<file path="config.mk">
export PLATFORM = ihp-sg13g2
export DESIGN_NAME = autocorr_peak_picker_flat
export DESIGN_NICKNAME = d
export VERILOG_FILES = /design/src/rtl/pitch_pkg.sv /design/src/rtl/autocorr_peak_picker_if.sv /design/src/rtl/peak_threshold_cmp.sv /design/src/rtl/autocorr_peak_picker.sv /design/src/flat_wrapper.sv
export SDC_FILE = /design/constraint.sdc
export NUM_CORES = 1
export LEC_CHECK = 0
export ABC_AREA = 0
export BUFFER_PORTS_ARGS = -buffer_cell sg13g2_buf_2
export CORE_ASPECT_RATIO = 1.25
export CORE_UTILIZATION = 32
export DETAILED_ROUTE_END_ITERATION = 7
export PLACE_DENSITY = 0.45
export SYNTH_ARGS = -nofsm -noshare
export SYNTH_HDL_FRONTEND = slang
export SYNTH_SLANG_ARGS = --single-unit
</file>
<file path="constraint.sdc">
create_clock -name clk -period 3.7 [get_ports clk]
set_input_delay 0.185 -clock clk [delete_from_list [all_inputs] [get_ports clk]]
set_output_delay 0.185 -clock clk [all_outputs]
set_load 0.03 [all_outputs]
</file>
<file path="src/rtl/pitch_pkg.sv">
// rtl/pitch_pkg.sv - shared widths, constants and FSM encoding for the pitch peak picker
package pitch_pkg;
    localparam int SUM_W         = 36;
    localparam int LAG_W         = 10;
    localparam int THR_DEN_SHIFT = 3;
    localparam int CMP_W         = SUM_W + 4;

    typedef enum logic [1:0] {
        ST_IDLE  = 2'd0,
        ST_SEEK  = 2'd1,
        ST_TRACK = 2'd2,
        ST_DONE  = 2'd3
    } state_e;
endpackage

</file>
<file path="src/rtl/autocorr_peak_picker_if.sv">
// rtl/autocorr_peak_picker_if.sv - correlation-sum input stream and pitch result output bus
interface autocorr_peak_picker_if;
    import pitch_pkg::*;

    logic                    in_valid;
    logic                    in_ready;
    logic signed [SUM_W-1:0] in_sum;
    logic                    in_first;
    logic                    in_last;
    logic                    out_valid;
    logic                    out_ready;
    logic [LAG_W-1:0]        pitch_lag;
    logic signed [SUM_W-1:0] peak_sum;
    logic                    pitch_found;

    modport master (
        output in_valid, in_sum, in_first, in_last, out_ready,
        input  in_ready, out_valid, pitch_lag, peak_sum, pitch_found
    );

    modport slave (
        input  in_valid, in_sum, in_first, in_last, out_ready,
        output in_ready, out_valid, pitch_lag, peak_sum, pitch_found
    );
endinterface

</file>
<file path="src/rtl/peak_threshold_cmp.sv">
// rtl/peak_threshold_cmp.sv - signed check best*2^THR_DEN_SHIFT >= r0*THR_NUM
module peak_threshold_cmp
    import pitch_pkg::*;
#(
    parameter int THR_NUM = 5
) (
    input  logic signed [SUM_W-1:0] best,
    input  logic signed [SUM_W-1:0] r0,
    output logic                    ge
);
    logic signed [CMP_W-1:0] best_scaled;
    logic signed [CMP_W-1:0] r0_scaled;

    always_comb begin
        best_scaled = CMP_W'(best) <<< THR_DEN_SHIFT;
        r0_scaled   = CMP_W'(r0) * CMP_W'(signed'(THR_NUM));
        ge          = (best_scaled >= r0_scaled);
    end
endmodule

</file>
<file path="src/rtl/autocorr_peak_picker.sv">
// rtl/autocorr_peak_picker.sv - picks the pitch lag from per-lag autocorrelation sums, one result per frame
module autocorr_peak_picker
    import pitch_pkg::*;
#(
    parameter int MIN_LAG = 20,
    parameter int MAX_LAG = 400,
    parameter int THR_NUM = 5
) (
    input  logic                    clk,
    input  logic                    rst_n,
    autocorr_peak_picker_if.slave   bus
);
    localparam logic [LAG_W-1:0] MIN_L = LAG_W'(MIN_LAG);
    localparam logic [LAG_W-1:0] MAX_L = LAG_W'(MAX_LAG);

    state_e                  state_q, state_d;
    logic [LAG_W-1:0]        lag_q, lag_d;
    logic signed [SUM_W-1:0] r0_q, r0_d;
    logic signed [SUM_W-1:0] best_q, best_d;
    logic [LAG_W-1:0]        best_lag_q, best_lag_d;
    logic                    has_best_q, has_best_d;
    logic                    in_ready_q, in_ready_d;
    logic                    out_valid_q, out_valid_d;
    logic [LAG_W-1:0]        pitch_lag_q, pitch_lag_d;
    logic signed [SUM_W-1:0] peak_sum_q, peak_sum_d;
    logic                    pitch_found_q, pitch_found_d;

    logic                    accept;
    logic [LAG_W-1:0]        beat_lag;
    logic                    thr_ge;

    peak_threshold_cmp #(.THR_NUM(THR_NUM)) u_thr (
        .best (best_d),
        .r0   (r0_d),
        .ge   (thr_ge)
    );

    always_comb begin
        state_d       = state_q;
        lag_d         = lag_q;
        r0_d          = r0_q;
        best_d        = best_q;
        best_lag_d    = best_lag_q;
        has_best_d    = has_best_q;
        out_valid_d   = out_valid_q;
        pitch_lag_d   = pitch_lag_q;
        peak_sum_d    = peak_sum_q;
        pitch_found_d = pitch_found_q;

        accept   = bus.in_valid && in_ready_q;
        beat_lag = (lag_q == '1) ? lag_q : lag_q + 1'b1;

        // in_first always restarts, so IDLE/SEEK/TRACK share the frame-start path
        if (accept && state_q != ST_DONE) begin
            if (bus.in_first) begin
                state_d    = ST_SEEK;
                r0_d       = bus.in_sum;
                lag_d      = '0;
                best_d     = '0;
                best_lag_d = '0;
                has_best_d = 1'b0;
            end else if (state_q != ST_IDLE) begin
                lag_d = beat_lag;
                if (state_q == ST_SEEK) begin
                    if (bus.in_sum < 0) state_d = ST_TRACK;
                end else if (beat_lag >= MIN_L && beat_lag <= MAX_L &&
                             (!has_best_q || bus.in_sum > best_q)) begin
                    best_d     = bus.in_sum;
                    best_lag_d = beat_lag;
                    has_best_d = 1'b1;
                end
            end

            if (bus.in_last && (state_q != ST_IDLE || bus.in_first)) begin
                state_d       = ST_DONE;
                out_valid_d   = 1'b1;
                pitch_lag_d   = has_best_d ? best_lag_d : '0;
                peak_sum_d    = has_best_d ? best_d : '0;
                pitch_found_d = has_best_d && (r0_d > 0) && thr_ge;
            end
        end else if (state_q == ST_DONE && bus.out_ready) begin
            state_d     = ST_IDLE;
            out_valid_d = 1'b0;
        end

        in_ready_d = (state_d != ST_DONE);
    end

    always_ff @(posedge clk or negedge rst_n) begin
        if (!rst_n) begin
            state_q       <= ST_IDLE;
            lag_q         <= '0;
            r0_q          <= '0;
            best_q        <= '0;
            best_lag_q    <= '0;
            has_best_q    <= 1'b0;
            in_ready_q    <= 1'b1;
            out_valid_q   <= 1'b0;
            pitch_lag_q   <= '0;
            peak_sum_q    <= '0;
            pitch_found_q <= 1'b0;
        end else begin
            state_q       <= state_d;
            lag_q         <= lag_d;
            r0_q          <= r0_d;
            best_q        <= best_d;
            best_lag_q    <= best_lag_d;
            has_best_q    <= has_best_d;
            in_ready_q    <= in_ready_d;
            out_valid_q   <= out_valid_d;
            pitch_lag_q   <= pitch_lag_d;
            peak_sum_q    <= peak_sum_d;
            pitch_found_q <= pitch_found_d;
        end
    end

    assign bus.in_ready    = in_ready_q;
    assign bus.out_valid   = out_valid_q;
    assign bus.pitch_lag   = pitch_lag_q;
    assign bus.peak_sum    = peak_sum_q;
    assign bus.pitch_found = pitch_found_q;
endmodule

</file>
<file path="src/flat_wrapper.sv">
// flat-port wrapper written by rule: the top's interface ports become plain ports
module autocorr_peak_picker_flat import pitch_pkg::*;
#(
    parameter int MIN_LAG = 20,
    parameter int MAX_LAG = 400,
    parameter int THR_NUM = 5
)
  (clk, rst_n, bus_in_valid, bus_in_sum, bus_in_first, bus_in_last, bus_out_ready, bus_in_ready, bus_out_valid, bus_pitch_lag, bus_peak_sum, bus_pitch_found);
  autocorr_peak_picker_if bus_i ();
  input  logic clk;
  input  logic rst_n;
  input wire logic [$bits(bus_i.in_valid)-1:0] bus_in_valid;
  input wire logic [$bits(bus_i.in_sum)-1:0] bus_in_sum;
  input wire logic [$bits(bus_i.in_first)-1:0] bus_in_first;
  input wire logic [$bits(bus_i.in_last)-1:0] bus_in_last;
  input wire logic [$bits(bus_i.out_ready)-1:0] bus_out_ready;
  output wire logic [$bits(bus_i.in_ready)-1:0] bus_in_ready;
  output wire logic [$bits(bus_i.out_valid)-1:0] bus_out_valid;
  output wire logic [$bits(bus_i.pitch_lag)-1:0] bus_pitch_lag;
  output wire logic [$bits(bus_i.peak_sum)-1:0] bus_peak_sum;
  output wire logic [$bits(bus_i.pitch_found)-1:0] bus_pitch_found;
  assign bus_i.in_valid = bus_in_valid;
  assign bus_i.in_sum = bus_in_sum;
  assign bus_i.in_first = bus_in_first;
  assign bus_i.in_last = bus_in_last;
  assign bus_i.out_ready = bus_out_ready;
  assign bus_in_ready = bus_i.in_ready;
  assign bus_out_valid = bus_i.out_valid;
  assign bus_pitch_lag = bus_i.pitch_lag;
  assign bus_peak_sum = bus_i.peak_sum;
  assign bus_pitch_found = bus_i.pitch_found;
  autocorr_peak_picker #(.MIN_LAG(MIN_LAG), .MAX_LAG(MAX_LAG), .THR_NUM(THR_NUM)) u_core (.clk(clk), .rst_n(rst_n), .bus(bus_i));
endmodule
</file>
<file path="ihp-sg13g2_excerpts/config.mk">
# Some lines of ihp-sg13g2/config.mk
# The design's config.mk overrides what is set with ?=.
export DONT_USE_CELLS += \
sg13g2_lgcp_1 \
sg13g2_sighold \
sg13g2_slgcp_1 \
sg13g2_dfrbp_2
export CORE_MARGIN ?= 17.5
export PLACE_DENSITY ?= 0.65
export MIN_ROUTING_LAYER    ?= Metal2
export MAX_ROUTING_LAYER    ?= Metal5
</file>
<file path="ihp-sg13g2_excerpts/tech.lef">
# Some lines of ihp-sg13g2/lef/sg13g2_tech.lef
LAYER Metal2
  TYPE ROUTING ;
  DIRECTION VERTICAL ;
  PITCH 0.48 ;
  WIDTH 0.20 ;
END Metal2
LAYER Metal3
  TYPE ROUTING ;
  DIRECTION HORIZONTAL ;
  PITCH 0.42 ;
  WIDTH 0.20 ;
END Metal3
LAYER Metal4
  TYPE ROUTING ;
  DIRECTION VERTICAL ;
  PITCH 0.48 ;
  WIDTH 0.20 ;
END Metal4
LAYER Metal5
  TYPE ROUTING ;
  DIRECTION HORIZONTAL ;
  PITCH 0.42 ;
  WIDTH 0.20 ;
END Metal5
# Some lines of ihp-sg13g2/lef/sg13g2_stdcell.lef
SITE CoreSite
  CLASS CORE ;
  SIZE 0.48 BY 3.78 ;
END CoreSite
</file>
<file path="ihp-sg13g2_excerpts/setRC.tcl">
# Some lines of ihp-sg13g2/setRC.tcl
# kohm/um and pF/um, for estimates until the routed wires are extracted.
set_layer_rc -layer Metal2 -resistance 2.53519E-03 -capacitance 1.69121E-04
set_layer_rc -layer Metal3 -resistance 1.54329E-03 -capacitance 1.82832E-04
set_layer_rc -layer Metal4 -resistance 6.31424E-04 -capacitance 1.66454E-04
set_layer_rc -layer Metal5 -resistance 6.84051E-04 -capacitance 8.57431E-05
set_wire_rc -signal -resistance 2.07259E-03 -capacitance 1.73072E-04
set_wire_rc -clock -resistance 2.48603E-03 -capacitance 1.44812E-04
</file>
<file path="ihp-sg13g2_excerpts/cells.lib">
/* Excerpt of the cell library that the flow read, with its values unchanged. It holds, for a
   selection of cell families, the type with the most instances after synthesis of the first run.
   Some cells of the worst setup path after synthesis of the first run are included. Some of that
   path's arcs have their delay table, with only the index points near the path's slews and loads.
   Where several tables fit an arc's edges, the slowest sets its delay; tables that set no delay on
   this path are left out. Other cells, attributes and tables are omitted. */
/* ihp-sg13g2/lib/sg13g2_stdcell_typ_1p20V_25C.lib */
library (sg13g2_stdcell_typ_1p20V_25C) {
  delay_model : table_lookup;
  capacitive_load_unit (1,pf);
  leakage_power_unit : "1pW";
  time_unit : "1ns";
  voltage_unit : "1V";
  input_threshold_pct_fall : 50;
  input_threshold_pct_rise : 50;
  nom_temperature : 25;
  nom_voltage : 1.2;
  output_threshold_pct_fall : 50;
  output_threshold_pct_rise : 50;
  slew_lower_threshold_pct_fall : 20;
  slew_lower_threshold_pct_rise : 20;
  slew_upper_threshold_pct_fall : 80;
  slew_upper_threshold_pct_rise : 80;
  operating_conditions (sg13g2_stdcell_typ_1p20V_25C) {
    process : 1;
    temperature : 25;
    voltage : 1.2;
  }
  lu_table_template (TIMING_DELAY_7x7ds1) {
    variable_1 : input_net_transition;
    variable_2 : total_output_net_capacitance;
  }
  cell (sg13g2_a22oi_1) {
    area : 10.8486;
    pin (Y) {
      direction : "output";
      function : "!((A1*A2)+(B1*B2))";
      timing () {
        related_pin : "A1";
        timing_sense : negative_unate;
        timing_type : combinational;
        when : "(A2 * B1)";
        cell_fall (TIMING_DELAY_7x7ds1) {
          index_1 ("0.174, 0.3294");
          index_2 ("0.001, 0.0234, 0.039");
          values ( \
            "0.0964667, 0.219119, 0.286968", \
            "0.125164, 0.278817, 0.357611" \
          );
        }
      }
    }
    pin (A1) {
      direction : "input";
      capacitance : 0.00310361;
    }
    pin (A2) {
      direction : "input";
      capacitance : 0.00309569;
    }
    pin (B1) {
      direction : "input";
      capacitance : 0.00303787;
    }
    pin (B2) {
      direction : "input";
      capacitance : 0.00301539;
    }
  }
  cell (sg13g2_buf_1) {
    area : 7.2576;
    cell_leakage_power : 110.317;
    pin (X) {
      direction : "output";
      function : "A";
    }
    pin (A) {
      direction : "input";
      capacitance : 0.00226339;
    }
  }
  cell (sg13g2_buf_8) {
    area : 23.5872;
    pin (X) {
      direction : "output";
      function : "A";
      timing () {
        related_pin : "A";
        timing_sense : positive_unate;
        timing_type : combinational;
        cell_rise (TIMING_DELAY_7x7ds1) {
          index_1 ("0.0186, 0.0966, 0.174");
          index_2 ("0.001, 0.1872");
          values ( \
            "0.0558704, 0.128711", \
            "0.0936785, 0.167695", \
            "0.118276, 0.194256" \
          );
        }
      }
    }
    pin (A) {
      direction : "input";
      capacitance : 0.00856578;
    }
  }
  cell (sg13g2_dfrbpq_1) {
    area : 48.9888;
    cell_leakage_power : 510.516;
    pin (Q) {
      direction : "output";
      function : "IQ";
    }
    pin (CLK) {
      direction : "input";
      capacitance : 0.00276968;
    }
    pin (D) {
      direction : "input";
      capacitance : 0.00141962;
    }
    pin (RESET_B) {
      direction : "input";
      capacitance : 0.00508666;
    }
    ff (IQ,IQN) {
      clear : "RESET_B'";
      clocked_on : "CLK";
      next_state : "D";
    }
  }
  cell (sg13g2_mux2_1) {
    area : 18.144;
    pin (X) {
      direction : "output";
      function : "(!S*A0)+(S*A1)";
      timing () {
        related_pin : "S";
        timing_sense : negative_unate;
        timing_type : combinational;
        when : "(A0 * !A1)";
        cell_rise (TIMING_DELAY_7x7ds1) {
          index_1 ("0.0186, 0.0966, 0.174");
          index_2 ("0.001, 0.0234, 0.039");
          values ( \
            "0.115562, 0.184804, 0.228487", \
            "0.148863, 0.218209, 0.261906", \
            "0.169573, 0.238893, 0.282511" \
          );
        }
      }
    }
    pin (A0) {
      direction : "input";
      capacitance : 0.00278055;
    }
    pin (A1) {
      direction : "input";
      capacitance : 0.00288461;
    }
    pin (S) {
      direction : "input";
      capacitance : 0.00505031;
    }
  }
  cell (sg13g2_nand2_1) {
    area : 7.2576;
    cell_leakage_power : 81.2456;
    pin (Y) {
      direction : "output";
      function : "!(A*B)";
    }
    pin (A) {
      direction : "input";
      capacitance : 0.00288593;
    }
    pin (B) {
      direction : "input";
      capacitance : 0.00297812;
    }
  }
  cell (sg13g2_nand3_1) {
    area : 9.072;
    pin (Y) {
      direction : "output";
      function : "!(A*B*C)";
      timing () {
        related_pin : "B";
        timing_sense : negative_unate;
        timing_type : combinational;
        cell_fall (TIMING_DELAY_7x7ds1) {
          index_1 ("0.0186, 0.0966, 0.174");
          index_2 ("0.001, 0.0234, 0.039");
          values ( \
            "0.0533148, 0.188643, 0.281644", \
            "0.0793009, 0.223065, 0.316535", \
            "0.0964369, 0.254611, 0.349713" \
          );
        }
      }
    }
    pin (A) {
      direction : "input";
      capacitance : 0.00287977;
    }
    pin (B) {
      direction : "input";
      capacitance : 0.00300949;
    }
    pin (C) {
      direction : "input";
      capacitance : 0.00297917;
    }
  }
  cell (sg13g2_nor2b_1) {
    area : 9.072;
    pin (Y) {
      direction : "output";
      function : "!(A+!B_N)";
      timing () {
        related_pin : "B_N";
        timing_sense : positive_unate;
        timing_type : combinational;
        cell_rise (TIMING_DELAY_7x7ds1) {
          index_1 ("0.0186, 0.0966");
          index_2 ("0.001, 0.0234, 0.039");
          values ( \
            "0.0718906, 0.203199, 0.292994", \
            "0.105429, 0.236985, 0.327056" \
          );
        }
      }
    }
    pin (A) {
      direction : "input";
      capacitance : 0.00292348;
    }
    pin (B_N) {
      direction : "input";
      capacitance : 0.00226593;
    }
  }
  cell (sg13g2_o21ai_1) {
    area : 9.072;
    cell_leakage_power : 126.64;
    pin (Y) {
      direction : "output";
      function : "!((A1+A2)*B1)";
    }
    pin (A1) {
      direction : "input";
      capacitance : 0.00337155;
    }
    pin (A2) {
      direction : "input";
      capacitance : 0.0033406;
    }
    pin (B1) {
      direction : "input";
      capacitance : 0.00320963;
    }
  }
  cell (sg13g2_or3_1) {
    area : 12.7008;
    pin (X) {
      direction : "output";
      function : "(A+B+C)";
      timing () {
        related_pin : "C";
        timing_sense : positive_unate;
        timing_type : combinational;
        cell_fall (TIMING_DELAY_7x7ds1) {
          index_1 ("0.0186, 0.0966");
          index_2 ("0.001, 0.0234");
          values ( \
            "0.11264, 0.18736", \
            "0.141305, 0.216676" \
          );
        }
      }
    }
    pin (A) {
      direction : "input";
      capacitance : 0.00259423;
    }
    pin (B) {
      direction : "input";
      capacitance : 0.00252763;
    }
    pin (C) {
      direction : "input";
      capacitance : 0.00240308;
    }
  }
}
</file>
# Yosys cells after proc, flatten, opt, wreduce, memory -nomap -nowiden
# Index checks and enable logic that the tools add are counted.
dict set report totals {
  mem_count 0
  wordCells 74
  regBits 144
  out_inout_bits 49
  mem_bits_ro 0
  mem_bits_rw 0
  latch_bits 0
}
dict set report op_classes {
  eq_ne 6
  bitwise_logic 0
  reduce_logical 17
  n_mul 1
  n_lt_le_gt_ge 6
  n_addsub 1
  div 0
  n_mux 32
  shifts 0
}
# cell count
set op_table {}
lappend op_table {{$mux W36} 9}
lappend op_table {{$mux W10} 8}
lappend op_table {{$ge A39 B40 Y1} 1}
lappend op_table {{$mul A36 B4 Y40 const B} 1}
lappend op_table {{$gt A36 B1 Y1 const B} 1}
lappend op_table {{$gt A36 B36 Y1} 1}
lappend op_table {{$lt A36 B1 Y1 const B} 1}
lappend op_table {{$mux W2} 7}
lappend op_table {{$add A10 B1 Y10 const B} 1}
lappend op_table {{$eq A10 B10 Y1 const B} 1}
lappend op_table {{$ge A10 B5 Y1 const B} 1}
lappend op_table {{$le A10 B9 Y1 const B} 1}
lappend op_table {{$logic_and A1 B1 Y1} 8}
lappend op_table {{$mux W1} 8}
lappend op_table {{$ne A2 B2 Y1 const B} 3}
lappend op_table {{$reduce_and A2 Y1} 3}
lappend op_table {{$reduce_bool A2 Y1} 3}
lappend op_table {{$eq A2 B1 Y1 const B} 1}
lappend op_table {{$eq A2 B2 Y1 const B} 1}
lappend op_table {{$logic_or A1 B1 Y1} 2}
lappend op_table {{$logic_not A1 Y1} 1}

# Depth between registers and ports, before layout
# Gate-level depths: netlist of the first run.
dict set report depth {
  depth_word 12
  mapped_depth 29
}

# Modules after synthesis
# A second synthesis of the first run with hierarchy kept.
dict set report unflattened {
  hier_cells 2127
  hier_area_um2 26810.1
}
# mod cells_per_inst seq_area_each_um2 area_each_um2 n_inst
set by_module_without_submodules {}
lappend by_module_without_submodules {autocorr_peak_picker 1157 7054.4 17330.9 1}
lappend by_module_without_submodules {peak_threshold_cmp 970 0.0 9479.3 1}

# Least setup slack after synthesis of the first run
# Ideal clock, no wire load.
dict set report synth_path {
  kind {input -> register}
  from {input bus_in_valid}
  to {register u_core.pitch_found_q (netlist: u_core.bus.pitch_found)}
  path_slack_ns 0.655
  setup_ns 0.133
  t_required_ns 3.567
  path_stages 27
  arrival_ns 2.913
  cell_sequence {nor2b_2 > buf_8 > nand3_1 > buf_8 > buf_16 > mux2_1 > buf_4 > nor2b_1 > nor2_1 > a221oi_1 > a22oi_1 > buf_4 > a22oi_1 > buf_8 > a21oi_2 > or3_1 > buf_4 > a221oi_1 > a21oi_1 > or2_1 > a221oi_1 > buf_2 > or4_1 > and4_1 > nand3_1 > a21oi_1 > a221oi_1}
}
dict set report synth_via {
  elab_chain_len 6
}
# item line_no
set synth_lines {}
lappend synth_lines {{start: declaration} flat_wrapper.sv:12} ;# input wire logic [$bits(bus_i.in_valid)-1:0] bus_in_valid;
lappend synth_lines {{$logic_and A1 B1 Y1} autocorr_peak_picker.sv:50} ;# accept = bus.in_valid && in_ready_q;
lappend synth_lines {{$logic_and A1 B1 Y1} autocorr_peak_picker.sv:54} ;# if (accept && state_q != ST_DONE) begin
lappend synth_lines {{$mux W36} autocorr_peak_picker.sv:54}
lappend synth_lines {{net u_core.r0_d[9]} autocorr_peak_picker.sv:18} ;# logic signed [SUM_W-1:0] r0_q, r0_d;
lappend synth_lines {{$mul A36 B4 Y40} peak_threshold_cmp.sv:16} ;# r0_scaled = CMP_W'(r0) * CMP_W'(signed'(THR_NUM));
lappend synth_lines {{$ge A39 B40 Y1} peak_threshold_cmp.sv:17} ;# ge = (best_scaled >= r0_scaled);
lappend synth_lines {{$logic_and A1 B1 Y1} autocorr_peak_picker.sv:79} ;# pitch_found_d = has_best_d && (r0_d > 0) && thr_ge;
lappend synth_lines {{end signal: assignment} autocorr_peak_picker.sv:113} ;# pitch_found_q <= pitch_found_d;
lappend synth_lines {{end: declaration} autocorr_peak_picker.sv:26} ;# logic pitch_found_q, pitch_found_d;
# The timed path passes the listed nets, and every way through them passes these cells.
# A chain may end at the register's enable or synchronous reset.

# Worst setup path after layout of the first run
dict set report layout_path {
  from {register u_core.state_q[0]}
  to {register u_core.pitch_found_q (netlist: u_core.bus.pitch_found)}
}
dict set report layout_via {
  elab_chain_len 7
}
# item line_no
set layout_lines {}
lappend layout_lines {{start: declaration} autocorr_peak_picker.sv:16} ;# state_e state_q, state_d;
lappend layout_lines {{start signal: assignment} autocorr_peak_picker.sv:103} ;# state_q <= state_d;
lappend layout_lines {{parallel branches: the longest is 7 deep, another holds $mul A36 B4 Y40} n/a}
# Parallel ways; which one is timed is not known. The select of a mux whose other input is x is not followed.

# The excerpt's cells in the synthesized netlist of the first run
# lib_cell count total_area_um2
set synth_cells_by_type {}
lappend synth_cells_by_type {o21ai_1 246 2231.7}
lappend synth_cells_by_type {nand2_1 245 1778.1}
lappend synth_cells_by_type {buf_1 179 1299.1}
lappend synth_cells_by_type {dfrbpq_1 144 7054.4}
lappend synth_cells_by_type {a22oi_1 117 1269.3}
lappend synth_cells_by_type {mux2_1 63 1143.1}
lappend synth_cells_by_type {nand3_1 62 562.5}
lappend synth_cells_by_type {nor2b_1 28 254.0}
lappend synth_cells_by_type {buf_8 15 353.8}
lappend synth_cells_by_type {or3_1 15 190.5}
lappend synth_cells_by_type {{other types (29)} 1008 10153.4}
lappend synth_cells_by_type {{all cells} 2122 26289.9}

# Worst setup path after synthesis of the first run, arc by arc
# Ideal clock, no wire load.
dict set report synth_path_start {
  kind {input -> register}
  port_arrival_ns 0.1850
}
# lib_cell arc edges in_slew_ns load_cap_pF arc_delay_ns
set synth_path_arcs {}
lappend synth_path_arcs {nor2b_2 {B_N to Y} {rise to rise} 0.0000 0.0087 0.0923}
lappend synth_path_arcs {buf_8 {A to X} {rise to rise} 0.0576 0.0205 0.0824}
lappend synth_path_arcs {nand3_1 {B to Y} {rise to fall} 0.0256 0.0084 0.1007}
lappend synth_path_arcs {buf_8 {A to X} {fall to fall} 0.0960 0.0552 0.1194}
lappend synth_path_arcs {buf_16 {A to X} {fall to fall} 0.0382 0.0432 0.0800}
lappend synth_path_arcs {mux2_1 {S to X} {fall to rise} 0.0247 0.0039 0.1270}
lappend synth_path_arcs {buf_4 {A to X} {rise to rise} 0.0384 0.0245 0.1008}
lappend synth_path_arcs {nor2b_1 {B_N to Y} {rise to rise} 0.0422 0.0030 0.0937}
lappend synth_path_arcs {nor2_1 {B to Y} {rise to fall} 0.0501 0.0058 0.0437}
lappend synth_path_arcs {a221oi_1 {A2 to Y} {fall to rise} 0.0364 0.0124 0.2269}
lappend synth_path_arcs {a22oi_1 {A1 to Y} {rise to fall} 0.2221 0.0036 0.1204}
lappend synth_path_arcs {buf_4 {A to X} {fall to fall} 0.0819 0.0137 0.1018}
lappend synth_path_arcs {{[... 3 more ...]} n/a n/a n/a n/a n/a}
lappend synth_path_arcs {or3_1 {C to X} {fall to fall} 0.0351 0.0036 0.1272}
lappend synth_path_arcs {buf_4 {A to X} {fall to fall} 0.0360 0.0266 0.0886}
lappend synth_path_arcs {a221oi_1 {B1 to Y} {fall to rise} 0.0355 0.0062 0.1480}
lappend synth_path_arcs {a21oi_1 {A2 to Y} {rise to fall} 0.1470 0.0022 0.0911}
lappend synth_path_arcs {or2_1 {B to X} {fall to fall} 0.0491 0.0029 0.1041}
lappend synth_path_arcs {a221oi_1 {B1 to Y} {fall to rise} 0.0287 0.0027 0.1138}
lappend synth_path_arcs {buf_2 {A to X} {rise to rise} 0.1060 0.0143 0.1172}
lappend synth_path_arcs {or4_1 {D to X} {rise to rise} 0.0440 0.0025 0.0741}
lappend synth_path_arcs {and4_1 {B to X} {rise to rise} 0.0271 0.0058 0.1487}
lappend synth_path_arcs {nand3_1 {A to Y} {rise to fall} 0.0500 0.0030 0.0670}
lappend synth_path_arcs {a21oi_1 {A1 to Y} {fall to rise} 0.0590 0.0029 0.0719}
lappend synth_path_arcs {a221oi_1 {C1 to Y} {rise to fall} 0.0603 0.0014 0.0398}
dict set report synth_capture {
  arrival_ns 2.9126
  t_required_ns 3.5672
  path_slack_ns 0.6546
}

==> metrics.csv, run 1 <==
stage;metric;value;unit
setup_path;worst reg2reg path endpoint;u_core.bus.pitch_found$_DFFE_PN0P_;
setup_path;slack of the worst reg-to-reg path;0.22;ns
finish;Final #Nets;2329;
global_routing;via count of the first global-routing pass;15100;
placement;post-DP HPWL;60.5;mm
power;internal cell power;7.44;mW
setup_path;ordered list of cells on the worst path;nand2_2 -> nand3_1 -> buf_8 -> buf_8 -> buf_4 -> mux2_2 -> or4_1 -> and4_1 -> or3_1 -> a22oi_1 -> buf_1 -> a21oi_1 -> xnor2_1 -> xor2_1 -> a21oi_1 -> and4_1 -> nand4_1 -> a21o_1 -> a22oi_1 -> nor2_2 -> a221oi_1 -> a21oi_1 -> a221oi_1;
setup_path;required time at the endpoint of the critical path;3.85;ns
synthesis;sequential cell area fraction in the yosys report;26.8;%
setup_path;data arrival time of the worst path;3.63;ns
finish;area of all placed cells without fillers;29500;sq um
setup_path;crit path buf inv count;4;
detailed_routing;1st-iter DRT viols;1081;
detailed_routing;Antenna Nets Post-Route;0;
floorplanning;Die Y;355;um
synthesis;total of warnings raised by yosys;1;
setup_path;Critical Path Sink Type;register;
synthesis;gate count of the mapped netlist;2122;
setup_path;largest incremental delay on the critical path;0.23;ns
sta;number of endpoints with negative hold slack in the final report;0;
finish;antenna cell count;0;
sta;total negative slack for setup checks;0;ns
power;share of power burned in the clock network;21.0;%
global_routing;global routing usage summed across all routing layers;9.29;%
setup_path;family of cells with the greatest summed delay on the critical path;simple AND/OR/NAND/NOR gates;
synthesis;most area-consuming cells after synthesis;dfrbpq_1 (27%), o21ai_1 (8.5%), nand2_1 (6.8%);
cts;clk slew on worst S/H paths;0.03;ns
finish;Area growth, synth to finish;12.1;%
global_routing;global-route wire length before repair;110;mm
floorplanning;area inside the core boundary;81200;sq um
power;proportion of power drawn by flip-flops and latches;24.3;%
global_routing;residual overflow from global routing;0;
cts;TritonCTS clock tree;done;
sta;final cycle utilization of the critical path;94.1;%
cts;clock net sink count;144;
sta;smallest hold slack;0.114;ns
placement;dpl cell area;26600;sq um
global_routing;pin count of the biggest net entering global routing;17;
hold_path;Cells on Worst Hold Path;3;
synthesis;Commonest cells post-synth;o21ai_1 (246), nand2_1 (245), buf_1 (179), dfrbpq_1 (144), inv_1 (132);
floorplanning;Die Area;104000;sq um
cts;Hold-fix buffers, CTS;0;
detailed_routing;DRC violation count after routing;0;
finish;number of filler cells placed in the layout;5463;
hold_path;worst min-delay path startpoint;bus_in_sum[1];
power;maximum vdd drop;10.1;mV
power;power per unit of standard cell area;433;nW/um^2
detailed_routing;total Metal4 wirelength after detailed routing;3.66;mm
hold_path;Hold Path End;u_core.r0_q[1]$_DFF_PN0_;
cts;clock latency at the later pin of the worst-skew pair;0.31;ns
setup_path;R2R depth;23;
synthesis;average cell area after synthesis;12.4;sq um
floorplanning;ports placed on the boundary;91;
setup_path;peak fanout along the critical path;7;
synthesis;synth unique cells;39;
synthesis;mapped cell area;26300;sq um
cts;deepest clock path buffer count;3;
detailed_routing;via density per instance;6.77;
sta;worst clock skew;0.0249;ns
sta;number of max-slew violations in the final report;0;
floorplanning;number of cell rows;84;
setup_path;CP dominant cell by count;a21oi_1;
cts;H-tree depth;5;
outcome;outcome;finished with violations;
synthesis;Syn Nets;2164;
power;proportion of total power due to net switching;41.8;%
outcome;violations in the final reports;max-fanout violations;
finish;fraction of layout instances using a drive strength above 1;10.9;%
synthesis;predominant post-synthesis flop cell;dfrbpq_1;
detailed_routing;WL final;74.5;mm
cts;Num CTS Buffers;49;
setup_path;Setup crit start kind;register;
power;net switching component of the power;5.33;mW
detailed_routing;Metal3 wire length;32.5;mm
placement;Placed Instances;2204;
detailed_routing;routed length on Metal2;38.3;mm
sta;actual slew at the worst max-slew pin;0.566;ns
floorplanning;TAP cells;0;
sta;# setup viols final;0;
detailed_routing;total vias in the final route;15600;
setup_path;startpoint-to-endpoint class of the critical path;register to register;
setup_path;Crit path depth;23;
floorplanning;width of the die;291;um
floorplanning;initial core utilization;32.4;%
cts;CTS root buf;buf_16;
synthesis;number of synthesized register bits;144;
sta;maximum frequency from static timing analysis;287;MHz
placement;Port-buffer cells;90;
synthesis;Synth area leader;dfrbpq_1;
power;Static Leakage;3360;nW
placement;routability congestion estimate from global placement;0.492;
sta;Max-slew headroom;77.4;%
detailed_routing;detailed-router iteration count before antenna repair;5;
finish;non-filler instance count after layout;2301;
global_routing;number of antenna violations at the first check in global routing;0;
setup_path;launch instance of the worst register-to-register path;u_core.state_q[0]$_DFF_PN0_;
hold_path;path class of the lowest-slack min-delay path;input pin to register;
detailed_routing;Avg WL per Cell;32.4;um
synthesis;area fraction of the dominant cell type after synthesis;26.8;%
synthesis;most used standard cell by instance count after synthesis;o21ai_1;
flow_run;reported max-cap violation count;0;
sta;number of max-fanout violations in the final report;1;
power;Logic pwr share;54.7;%
setup_path;critical-path cell with the highest stage delay;dfrbpq_1;
sta;final critical path time including I/O delays and setup;3.48;ns
[through the flow]
step | power, mW | worst slack [ns] | utilization [%]
2_1_floorplan | 8.15 | 0.655 | -
3_3_place_gp | 9.80 | 0.0285 | 32.8
3_5_place_dp | 9.82 | -0.0618 | 32.8
4_1_cts | 12.5 | 0.00749 | 35.6
5_1_grt | 13.7 | -0.0241 | 36.3
6_report | 12.8 | 0.219 | 36.3
[power groups by stage]
stage,registers (mW),logic (mW),clock network (mW)
after detailed placement,3.11,6.70,0
after global routing,3.15,7.71,2.80
final,3.10,6.99,2.68
after global placement,3.11,6.69,0
after CTS,3.10,6.74,2.71
after floorplan,2.79,5.36,0
[routing by layer]
layer   vias up  part of all wire (%)  global-route usage [%]
Metal2     7371                    51                    23.4
Metal1     7694                     -                       -
Metal5        -                 0.031                       0
Metal4        6                   4.9                   0.230
Metal3      516                    44                    14.4
[cells by family (layout without fill, tap and decap cells)]
kind of cell	after synthesis	after routing	share of synthesized area, %
muxes	65	65	4.64
buffers and inverters	427	606	13.1
DFF	144	144	26.8
and+or+nand+nor	784	784	26.2
AOI/OAI and AO/OA	566	566	21.7
xor gates and xnor gates	136	136	7.51
[sequential cells by signal, summed over array words and instances, names as in the netlist]
name	count
u_core.bus.in_ready	1
u_core.best_lag_q	10
u_core.lag_q	10
u_core.bus.pitch_lag	10
u_core.bus.out_valid	1
u_core.best_q	36
u_core.state_q	2
u_core.bus.peak_sum	36
u_core.r0_q	36
u_core.bus.pitch_found	1
u_core.has_best_q	1
[how the worst max path moves through the flow]
stage / startpoint / endpoint / slack (ns)
2_1_floorplan: bus_in_valid / u_core.bus.pitch_found$_DFFE_PN0P_ / 0.65
3_3_place_gp: u_core.state_q[1]$_DFF_PN0_ / u_core.bus.pitch_found$_DFFE_PN0P_ / 0.03
3_5_place_dp: u_core.state_q[1]$_DFF_PN0_ / u_core.bus.pitch_found$_DFFE_PN0P_ / -0.06
4_1_cts: u_core.state_q[1]$_DFF_PN0_ / u_core.bus.pitch_found$_DFFE_PN0P_ / 0.007
5_1_grt: u_core.state_q[1]$_DFF_PN0_ / u_core.bus.pitch_found$_DFFE_PN0P_ / -0.02
6_report: u_core.state_q[0]$_DFF_PN0_ / u_core.bus.pitch_found$_DFFE_PN0P_ / 0.22
[layout make-up]
cell class	instances	area (sq um)	share of cell area, %
multi-input cells	1551	15900	53.9
flip-flops and latches	144	7060	23.9
repair buffers	398	3400	11.5
clock buffers	49	2220	7.54
inverters	143	809	2.74
clock inverters	16	87.1	0.295
[layout by cell type (no fill, tap or decap), types with 48 or more instances in the layout]
master,count
a221oi_1,48
buf_1,243
mux2_1,57
nor2_1,124
nand2b_1,51
nand3_1,62
buf_16,49
xnor2_1,87
buf_2,134
xor2_1,49
nand2_1,245
inv_1,148
nor3_1,64
a21oi_1,125
o21ai_1,246
a22oi_1,117
dfrbpq_1,142
[worst reg2reg max path, stage by stage (launching register included)]
cell,delay [ns]
dfrbpq_1,0.23
nand2_2,0.15
nand3_1,0.11
buf_8,0.11
buf_8,0.09
buf_4,0.11
mux2_2,0.22
or4_1,0.20
and4_1,0.11
or3_1,0.14
a22oi_1,0.16
buf_1,0.15
a21oi_1,0.09
xnor2_1,0.21
xor2_1,0.12
a21oi_1,0.11
and4_1,0.21
nand4_1,0.16
a21o_1,0.17
a22oi_1,0.11
nor2_2,0.07
a221oi_1,0.16
a21oi_1,0.06
a221oi_1,0.09
[repair_timing]
action                     CTS  global route
pin swaps                    1            30
gates resized for setup      3            64
setup buffers                1            31
setup endpoints to repair    1             1
cloned                       0             0
Note: power is estimated with default switching activity, not from simulation.
==> inputs of run 2 (changes only) <==
==> constraint.sdc (replaced) <==
create_clock -name clk -period 4.2 [get_ports clk]
set_input_delay 0.21 -clock clk [delete_from_list [all_inputs] [get_ports clk]]
set_output_delay 0.21 -clock clk [all_outputs]
set_load 0.03 [all_outputs]
==> run 2 against run 1 <==
  * The flow still finishes with violations (max-fanout violations)
  * Clock skew shrank 0.0038 ns
  * Via count decreased by 2.8%
  * Clock power decreased by 12%
  * Setup slack gained 0.17 ns
  * Combinational power fell by 17%
  * Critical path depth fell by 1
  * First-iteration DRC count is 2.1% lower
  * Non-clock buffer count is 85 lower
  * Sequential share of layout area grew 0.86 points
  * Final cell count shrank 3.7%
==> metrics.csv, run 2 (same netlist as run 1, synthesis figures left out) <==
stage;metric;value;unit
power;Static Leakage;3410;nW
finish;Final #Nets;2244;
finish;leading cell type in the layout, fill and taps excluded;o21ai_1;
power;power per unit of standard cell area;382;nW/um^2
placement;routability congestion estimate from global placement;0.490;
detailed_routing;total Metal4 wirelength after detailed routing;2.99;mm
power;proportion of total power due to net switching;42.1;%
setup_path;startpoint-to-endpoint class of the critical path;register to register;
sta;number of max-fanout violations in the final report;1;
power;internal cell power;6.29;mW
detailed_routing;DRC violation count after routing;0;
finish;post-layout util;35.0;%
detailed_routing;Antenna Nets Post-Route;0;
sta;maximum frequency from static timing analysis;262;MHz
setup_path;peak fanout along the critical path;8;
placement;Port-buffer cells;90;
setup_path;required time at the endpoint of the critical path;4.36;ns
power;maximum vdd drop;12.3;mV
sta;setup ws final;0.385;ns
power;Logic pwr share;53.2;%
cts;clock latency at the later pin of the worst-skew pair;0.31;ns
global_routing;via count of the first global-routing pass;14800;
sta;smallest hold slack;0.208;ns
finish;Area growth, synth to finish;8.18;%
detailed_routing;WL final;72.6;mm
cts;CTS root buf;buf_16;
detailed_routing;via density per instance;6.84;
floorplanning;TAP cells;0;
floorplanning;ports placed on the boundary;91;
cts;deepest clock path buffer count;3;
setup_path;ordered list of cells on the worst path;and2_1 -> nor3_2 -> buf_1 -> buf_1 -> mux2_1 -> a22oi_1 -> and4_1 -> or3_1 -> a22oi_1 -> a22oi_1 -> buf_2 -> a21oi_2 -> or3_1 -> a221oi_1 -> a21oi_1 -> or2_1 -> a221oi_1 -> xnor2_1 -> a22oi_1 -> nand3b_1 -> a21oi_1 -> a221oi_1;
detailed_routing;Metal3 wire length;31.9;mm
sta;actual slew at the worst max-slew pin;0.643;ns
flow_run;reported max-cap violation count;0;
floorplanning;width of the die;291;um
floorplanning;Die Area;104000;sq um
cts;clock net sink count;144;
detailed_routing;total vias in the final route;15100;
global_routing;number of antenna violations at the first check in global routing;0;
finish;fraction of layout instances using a drive strength above 1;7.99;%
finish;antenna cell count;0;
floorplanning;number of cell rows;84;
setup_path;data arrival time of the worst path;3.98;ns
floorplanning;initial core utilization;32.4;%
outcome;outcome;finished with violations;
detailed_routing;1st-iter DRT viols;1058;
sta;total negative slack for setup checks;0;ns
placement;pre-CTS setup slack;0.278;ns
sta;unrepaired setup endpoints after global routing;false;
finish;area of all placed cells without fillers;28400;sq um
setup_path;CP dominant cell by count;a22oi_1;
setup_path;slack of the worst reg-to-reg path;0.38;ns
placement;post-DP HPWL;59.1;mm
outcome;violations in the final reports;max-fanout violations;
placement;Placed Instances;2150;
finish;non-filler instance count after layout;2216;
sta;# setup viols final;0;
global_routing;global routing usage summed across all routing layers;9.09;%
detailed_routing;detailed-router iteration count before antenna repair;5;
hold_path;path class of the lowest-slack min-delay path;input pin to register;
floorplanning;Die Y;355;um
global_routing;global-route wire length before repair;108;mm
cts;Hold-fix buffers, CTS;0;
setup_path;largest incremental delay on the critical path;0.28;ns
cts;clk slew on worst S/H paths;0.02;ns
cts;H-tree depth;5;
power;proportion of power drawn by flip-flops and latches;25.1;%
cts;Num CTS Buffers;49;
setup_path;Setup crit start kind;register;
sta;Max-slew headroom;74.4;%
setup_path;critical-path cell with the highest stage delay;a221oi_1;
power;total power;10.9;mW
placement;dpl cell area;26100;sq um
sta;final cycle utilization of the critical path;90.8;%
sta;final critical path time including I/O delays and setup;3.82;ns
global_routing;pin count of the biggest net entering global routing;17;
sta;number of endpoints with negative hold slack in the final report;0;
power;net switching component of the power;4.57;mW
global_routing;residual overflow from global routing;0;
detailed_routing;Avg WL per Cell;32.8;um
cts;TritonCTS clock tree;done;
sta;worst clock skew;0.0211;ns
finish;most frequent cells in the layout;o21ai_1 (246), nand2_1 (245), buf_1 (210);
sta;number of max-slew violations in the final report;0;
detailed_routing;routed length on Metal2;37.6;mm
setup_path;Critical Path Sink Type;register;
power;share of power burned in the clock network;21.7;%
floorplanning;area inside the core boundary;81200;sq um
==> run 2: routing by layer <==
layer	vias up	GRT usage [%]	share of wire (%)
Metal5	-	0.0498	0.18
Metal4	8	0.213	4.1
Metal3	451	14.3	44
Metal2	7158	22.6	52
Metal1	7530	-	-
==> run 2: what timing repair did <==
item                                    4_1_cts  5_1_grt
endpoints found under the setup margin        0        1
gates resized for setup                       0        2
setup buffers                                 0        1
==> run 2: path summary, 6_finish.rpt <==
kind	depth (start not counted)	from	endpoint
setup / recovery	22	u_core.state_q[1]$_DFF_PN0_	u_core.bus.pitch_found$_DFFE_PN0P_
hold / removal	3	bus_in_sum[0]	u_core.r0_q[0]$_DFF_PN0_
setup reg to reg	22	u_core.state_q[1]$_DFF_PN0_	u_core.bus.pitch_found$_DFFE_PN0P_
hold reg to reg	1	u_core.best_lag_q[9]$_DFFE_PN0P_	u_core.best_lag_q[9]$_DFFE_PN0P_
max in group asynchronous	6	rst_n	u_core.bus.peak_sum[14]$_DFFE_PN0P_
min in group asynchronous	2	rst_n	u_core.best_q[29]$_DFF_PN0_
==> run 2: layout make-up <==
| class | instances | area (sq um) |
|---|---|---|
| clock buffers | 49 | 2220 |
| inverters | 143 | 809 |
| multi-input cells | 1551 | 15800 |
| fillers | 5491 | 52800 |
| clock inverters | 16 | 87.1 |
| flip-flops and latches | 144 | 7050 |
| repair buffers | 313 | 2470 |
==> run 2: worst max-delay path: cells and delay by family, from the launching register on <==
family          cells  cell delay, ns
compound gates     10            1.38
flops               1            0.24
buf+inv             3            0.57
xor+xnor            1            0.17
mux                 1            0.20
simple gates        7            1.11
==> run 2: power groups by stage <==
stage	combinational (mW)	clock, mW	sequential [mW]
floorplan	4.72	0	2.46
global placement	5.69	0	2.74
detailed placement	5.71	0	2.74
CTS	5.74	2.37	2.73
global route	6.41	2.44	2.78
finish	5.78	2.35	2.73
==> inputs of run 3 (changes only) <==
--- a/config.mk
+++ b/config.mk
@@ -7,10 +7,8 @@
 export LEC_CHECK = 0
 export ABC_AREA = 0
 export BUFFER_PORTS_ARGS = -buffer_cell sg13g2_buf_2
-export CORE_ASPECT_RATIO = 1.25
 export CORE_UTILIZATION = 32
 export DETAILED_ROUTE_END_ITERATION = 7
-export PLACE_DENSITY = 0.45
 export SYNTH_ARGS = -nofsm -noshare
 export SYNTH_HDL_FRONTEND = slang
 export SYNTH_SLANG_ARGS = --single-unit
==> run 3 against run 2 <==
  * The flow still finishes with violations (max-fanout violations)
  * Clock power barely moved
  * Total power fell by 1.1%
  * Worst hold slack got worse by 0.060 ns
  * Non-clock buffer count fell by 13
  * Critical path depth fell by 2
==> metrics.csv, run 3 (same netlist as run 1, synthesis figures left out) <==
stage;metric;value;unit
outcome;outcome;finished with violations;
outcome;violations in the final reports;max-fanout violations;
cts;deepest clock path buffer count;3;
placement;Port-buffer cells;90;
cts;H-tree depth;5;
sta;setup ws final;0.284;ns
detailed_routing;Antenna Nets Post-Route;0;
power;Static Leakage;3450;nW
sta;final critical path time including I/O delays and setup;3.92;ns
sta;maximum frequency from static timing analysis;255;MHz
placement;dpl cell area;26000;sq um
floorplanning;Die Y;322;um
sta;final cycle utilization of the critical path;93.2;%
sta;Max-slew headroom;79.2;%
detailed_routing;Metal3 wire length;29.9;mm
detailed_routing;total Metal4 wirelength after detailed routing;4.36;mm
setup_path;family of cells with the greatest summed delay on the critical path;simple AND/OR/NAND/NOR gates;
sta;actual slew at the worst max-slew pin;0.522;ns
setup_path;crit path buf inv count;1;
flow_run;reported max-cap violation count;0;
global_routing;number of antenna violations at the first check in global routing;0;
floorplanning;width of the die;322;um
placement;post-DP HPWL;54.2;mm
detailed_routing;uppermost signal routing layer after detailed routing;Metal5;
floorplanning;ports placed on the boundary;91;
setup_path;required time at the endpoint of the critical path;4.35;ns
detailed_routing;1st-iter DRT viols;1133;
cts;CTS root buf;buf_16;
global_routing;global-route wire length before repair;103;mm
setup_path;data arrival time of the worst path;4.06;ns
global_routing;residual overflow from global routing;0;
cts;clock latency at the later pin of the worst-skew pair;0.29;ns
placement;pre-CTS setup slack;0.203;ns
finish;sequential cell area in the final layout;7050;sq um
sta;worst clock skew;0.00532;ns
finish;leading cell type in the layout, fill and taps excluded;o21ai_1;
setup_path;launch instance of the worst register-to-register path;u_core.best_q[26]$_DFF_PN0_;
setup_path;ordered list of cells on the worst path;xor2_1 -> nor4_1 -> nand4_1 -> nor3_1 -> a221oi_1 -> and3_1 -> nor2_1 -> buf_1 -> nand4_1 -> nand4_1 -> nand4_1 -> a221oi_1 -> o21ai_1 -> a21o_1 -> a21o_1 -> a22oi_1 -> nor2_1 -> a221oi_1 -> a21oi_1 -> a221oi_1;
placement;routability congestion estimate from global placement;0.505;
floorplanning;area inside the core boundary;81100;sq um
hold_path;path class of the lowest-slack min-delay path;input pin to async pin;
cts;Hold-fix buffers, CTS;0;
setup_path;startpoint-to-endpoint class of the critical path;register to register;
global_routing;via count of the first global-routing pass;14900;
detailed_routing;total vias in the final route;15500;
detailed_routing;WL final;67.5;mm
setup_path;Setup crit start kind;register;
sta;number of endpoints with negative hold slack in the final report;0;
floorplanning;initial core utilization;32.4;%
detailed_routing;routed length on Metal2;33.2;mm
setup_path;largest incremental delay on the critical path;0.37;ns
setup_path;crit path from;u_core.best_q[26]$_DFF_PN0_;
cts;Num CTS Buffers;49;
floorplanning;Die Area;103000;sq um
sta;# setup viols final;0;
finish;fraction of layout instances using a drive strength above 1;7.90;%
detailed_routing;via density per instance;7.06;
cts;clk slew on worst S/H paths;0.02;ns
sta;total negative slack for setup checks;0;ns
global_routing;global routing usage summed across all routing layers;8.35;%
finish;Area growth, synth to finish;7.87;%
sta;number of max-fanout violations in the final report;1;
finish;antenna cell count;0;
detailed_routing;DRC violation count after routing;0;
global_routing;pin count of the biggest net entering global routing;17;
setup_path;peak fanout along the critical path;7;
finish;post-layout util;35.0;%
setup_path;Critical Path Sink Type;register;
finish;number of filler cells placed in the layout;5297;
floorplanning;TAP cells;0;
detailed_routing;Avg WL per Cell;30.6;um
finish;area of all placed cells without fillers;28400;sq um
finish;Final #Nets;2231;
power;maximum vdd drop;5.32;mV
finish;area of the multi-input gates;15800;sq um
power;power per unit of standard cell area;379;nW/um^2
floorplanning;number of cell rows;75;
sta;number of max-slew violations in the final report;0;
sta;unrepaired setup endpoints after global routing;false;
detailed_routing;detailed-router iteration count before antenna repair;5;
cts;TritonCTS clock tree;done;
finish;most frequent cells in the layout;o21ai_1 (246), nand2_1 (245), buf_1 (199);
cts;clock net sink count;144;
setup_path;critical-path cell with the highest stage delay;nor4_1;
-- run 3: worst paths after layout --
kind | endpoint | slack, ns | cells after the start
setup reg to reg | u_core.bus.pitch_found$_DFFE_PN0P_ | 0.28 | 20
hold reg to reg | u_core.best_lag_q[2]$_DFFE_PN0P_ | 0.28 | 2
min in group clk | u_core.best_q[20]$_DFF_PN0_ | 0.22 | 3
hold / removal | u_core.best_q[33]$_DFF_PN0_ | 0.15 | 1
setup / recovery | u_core.bus.pitch_found$_DFFE_PN0P_ | 0.28 | 20
max in group asynchronous | u_core.r0_q[6]$_DFF_PN0_ | 2.87 | 5
-- run 3: final cells by class --
type | count | share of cell area [%]
inverters | 143 | 2.85
clock inverters | 16 | 0.307
flip-flops and latches | 144 | 24.9
clock buffers | 49 | 7.84
repair buffers | 300 | 8.44
multi-input cells | 1551 | 55.7
-- run 3: repair_timing --
| action | CTS | global route |
|---|---|---|
| gates resized for setup | 0 | 1 |
| endpoints found under the setup margin | 0 | 1 |
| setup buffers | 0 | 4 |
-- run 3: power breakdown --
group          internal (mW)  switching (mW)  total [mW]
combinational           2.18            3.50        5.68
sequential              2.38           0.341        2.72
clock                   1.70           0.636        2.34
-- run 3: metal layers --
layer | global-route usage [%] | up-vias
Metal5 | 0 | -
Metal2 | 20.5 | 7302
Metal1 | - | 7522
Metal3 | 13.3 | 717
Metal4 | 0.366 | 6
-- run 3: per-stage QoR --
stage	hold slack (ns)	total power [mW]	instances
finish	0.147	10.7	2203
global route	0.121	11.4	2203
CTS	0.120	10.6	2199
detailed placement	0.278	8.24	2134
global placement	0.267	8.13	2134
floorplan	0.255	7.18	2122
-- run 3: worst reg2reg max path, stage by stage, from the launching register on --
cell and delay (ns):
dfrbpq_1 0.27, xor2_1 0.12, nor4_1 0.37, nand4_1 0.31, nor3_1 0.20, a221oi_1 0.14, and3_1 0.19, nor2_1 0.25
buf_1 0.27, nand4_1 0.21, nand4_1 0.09, nand4_1 0.17, a221oi_1 0.26, o21ai_1 0.13, a21o_1 0.17, a21o_1 0.16
a22oi_1 0.10, nor2_1 0.07, a221oi_1 0.15, a21oi_1 0.06, a221oi_1 0.08
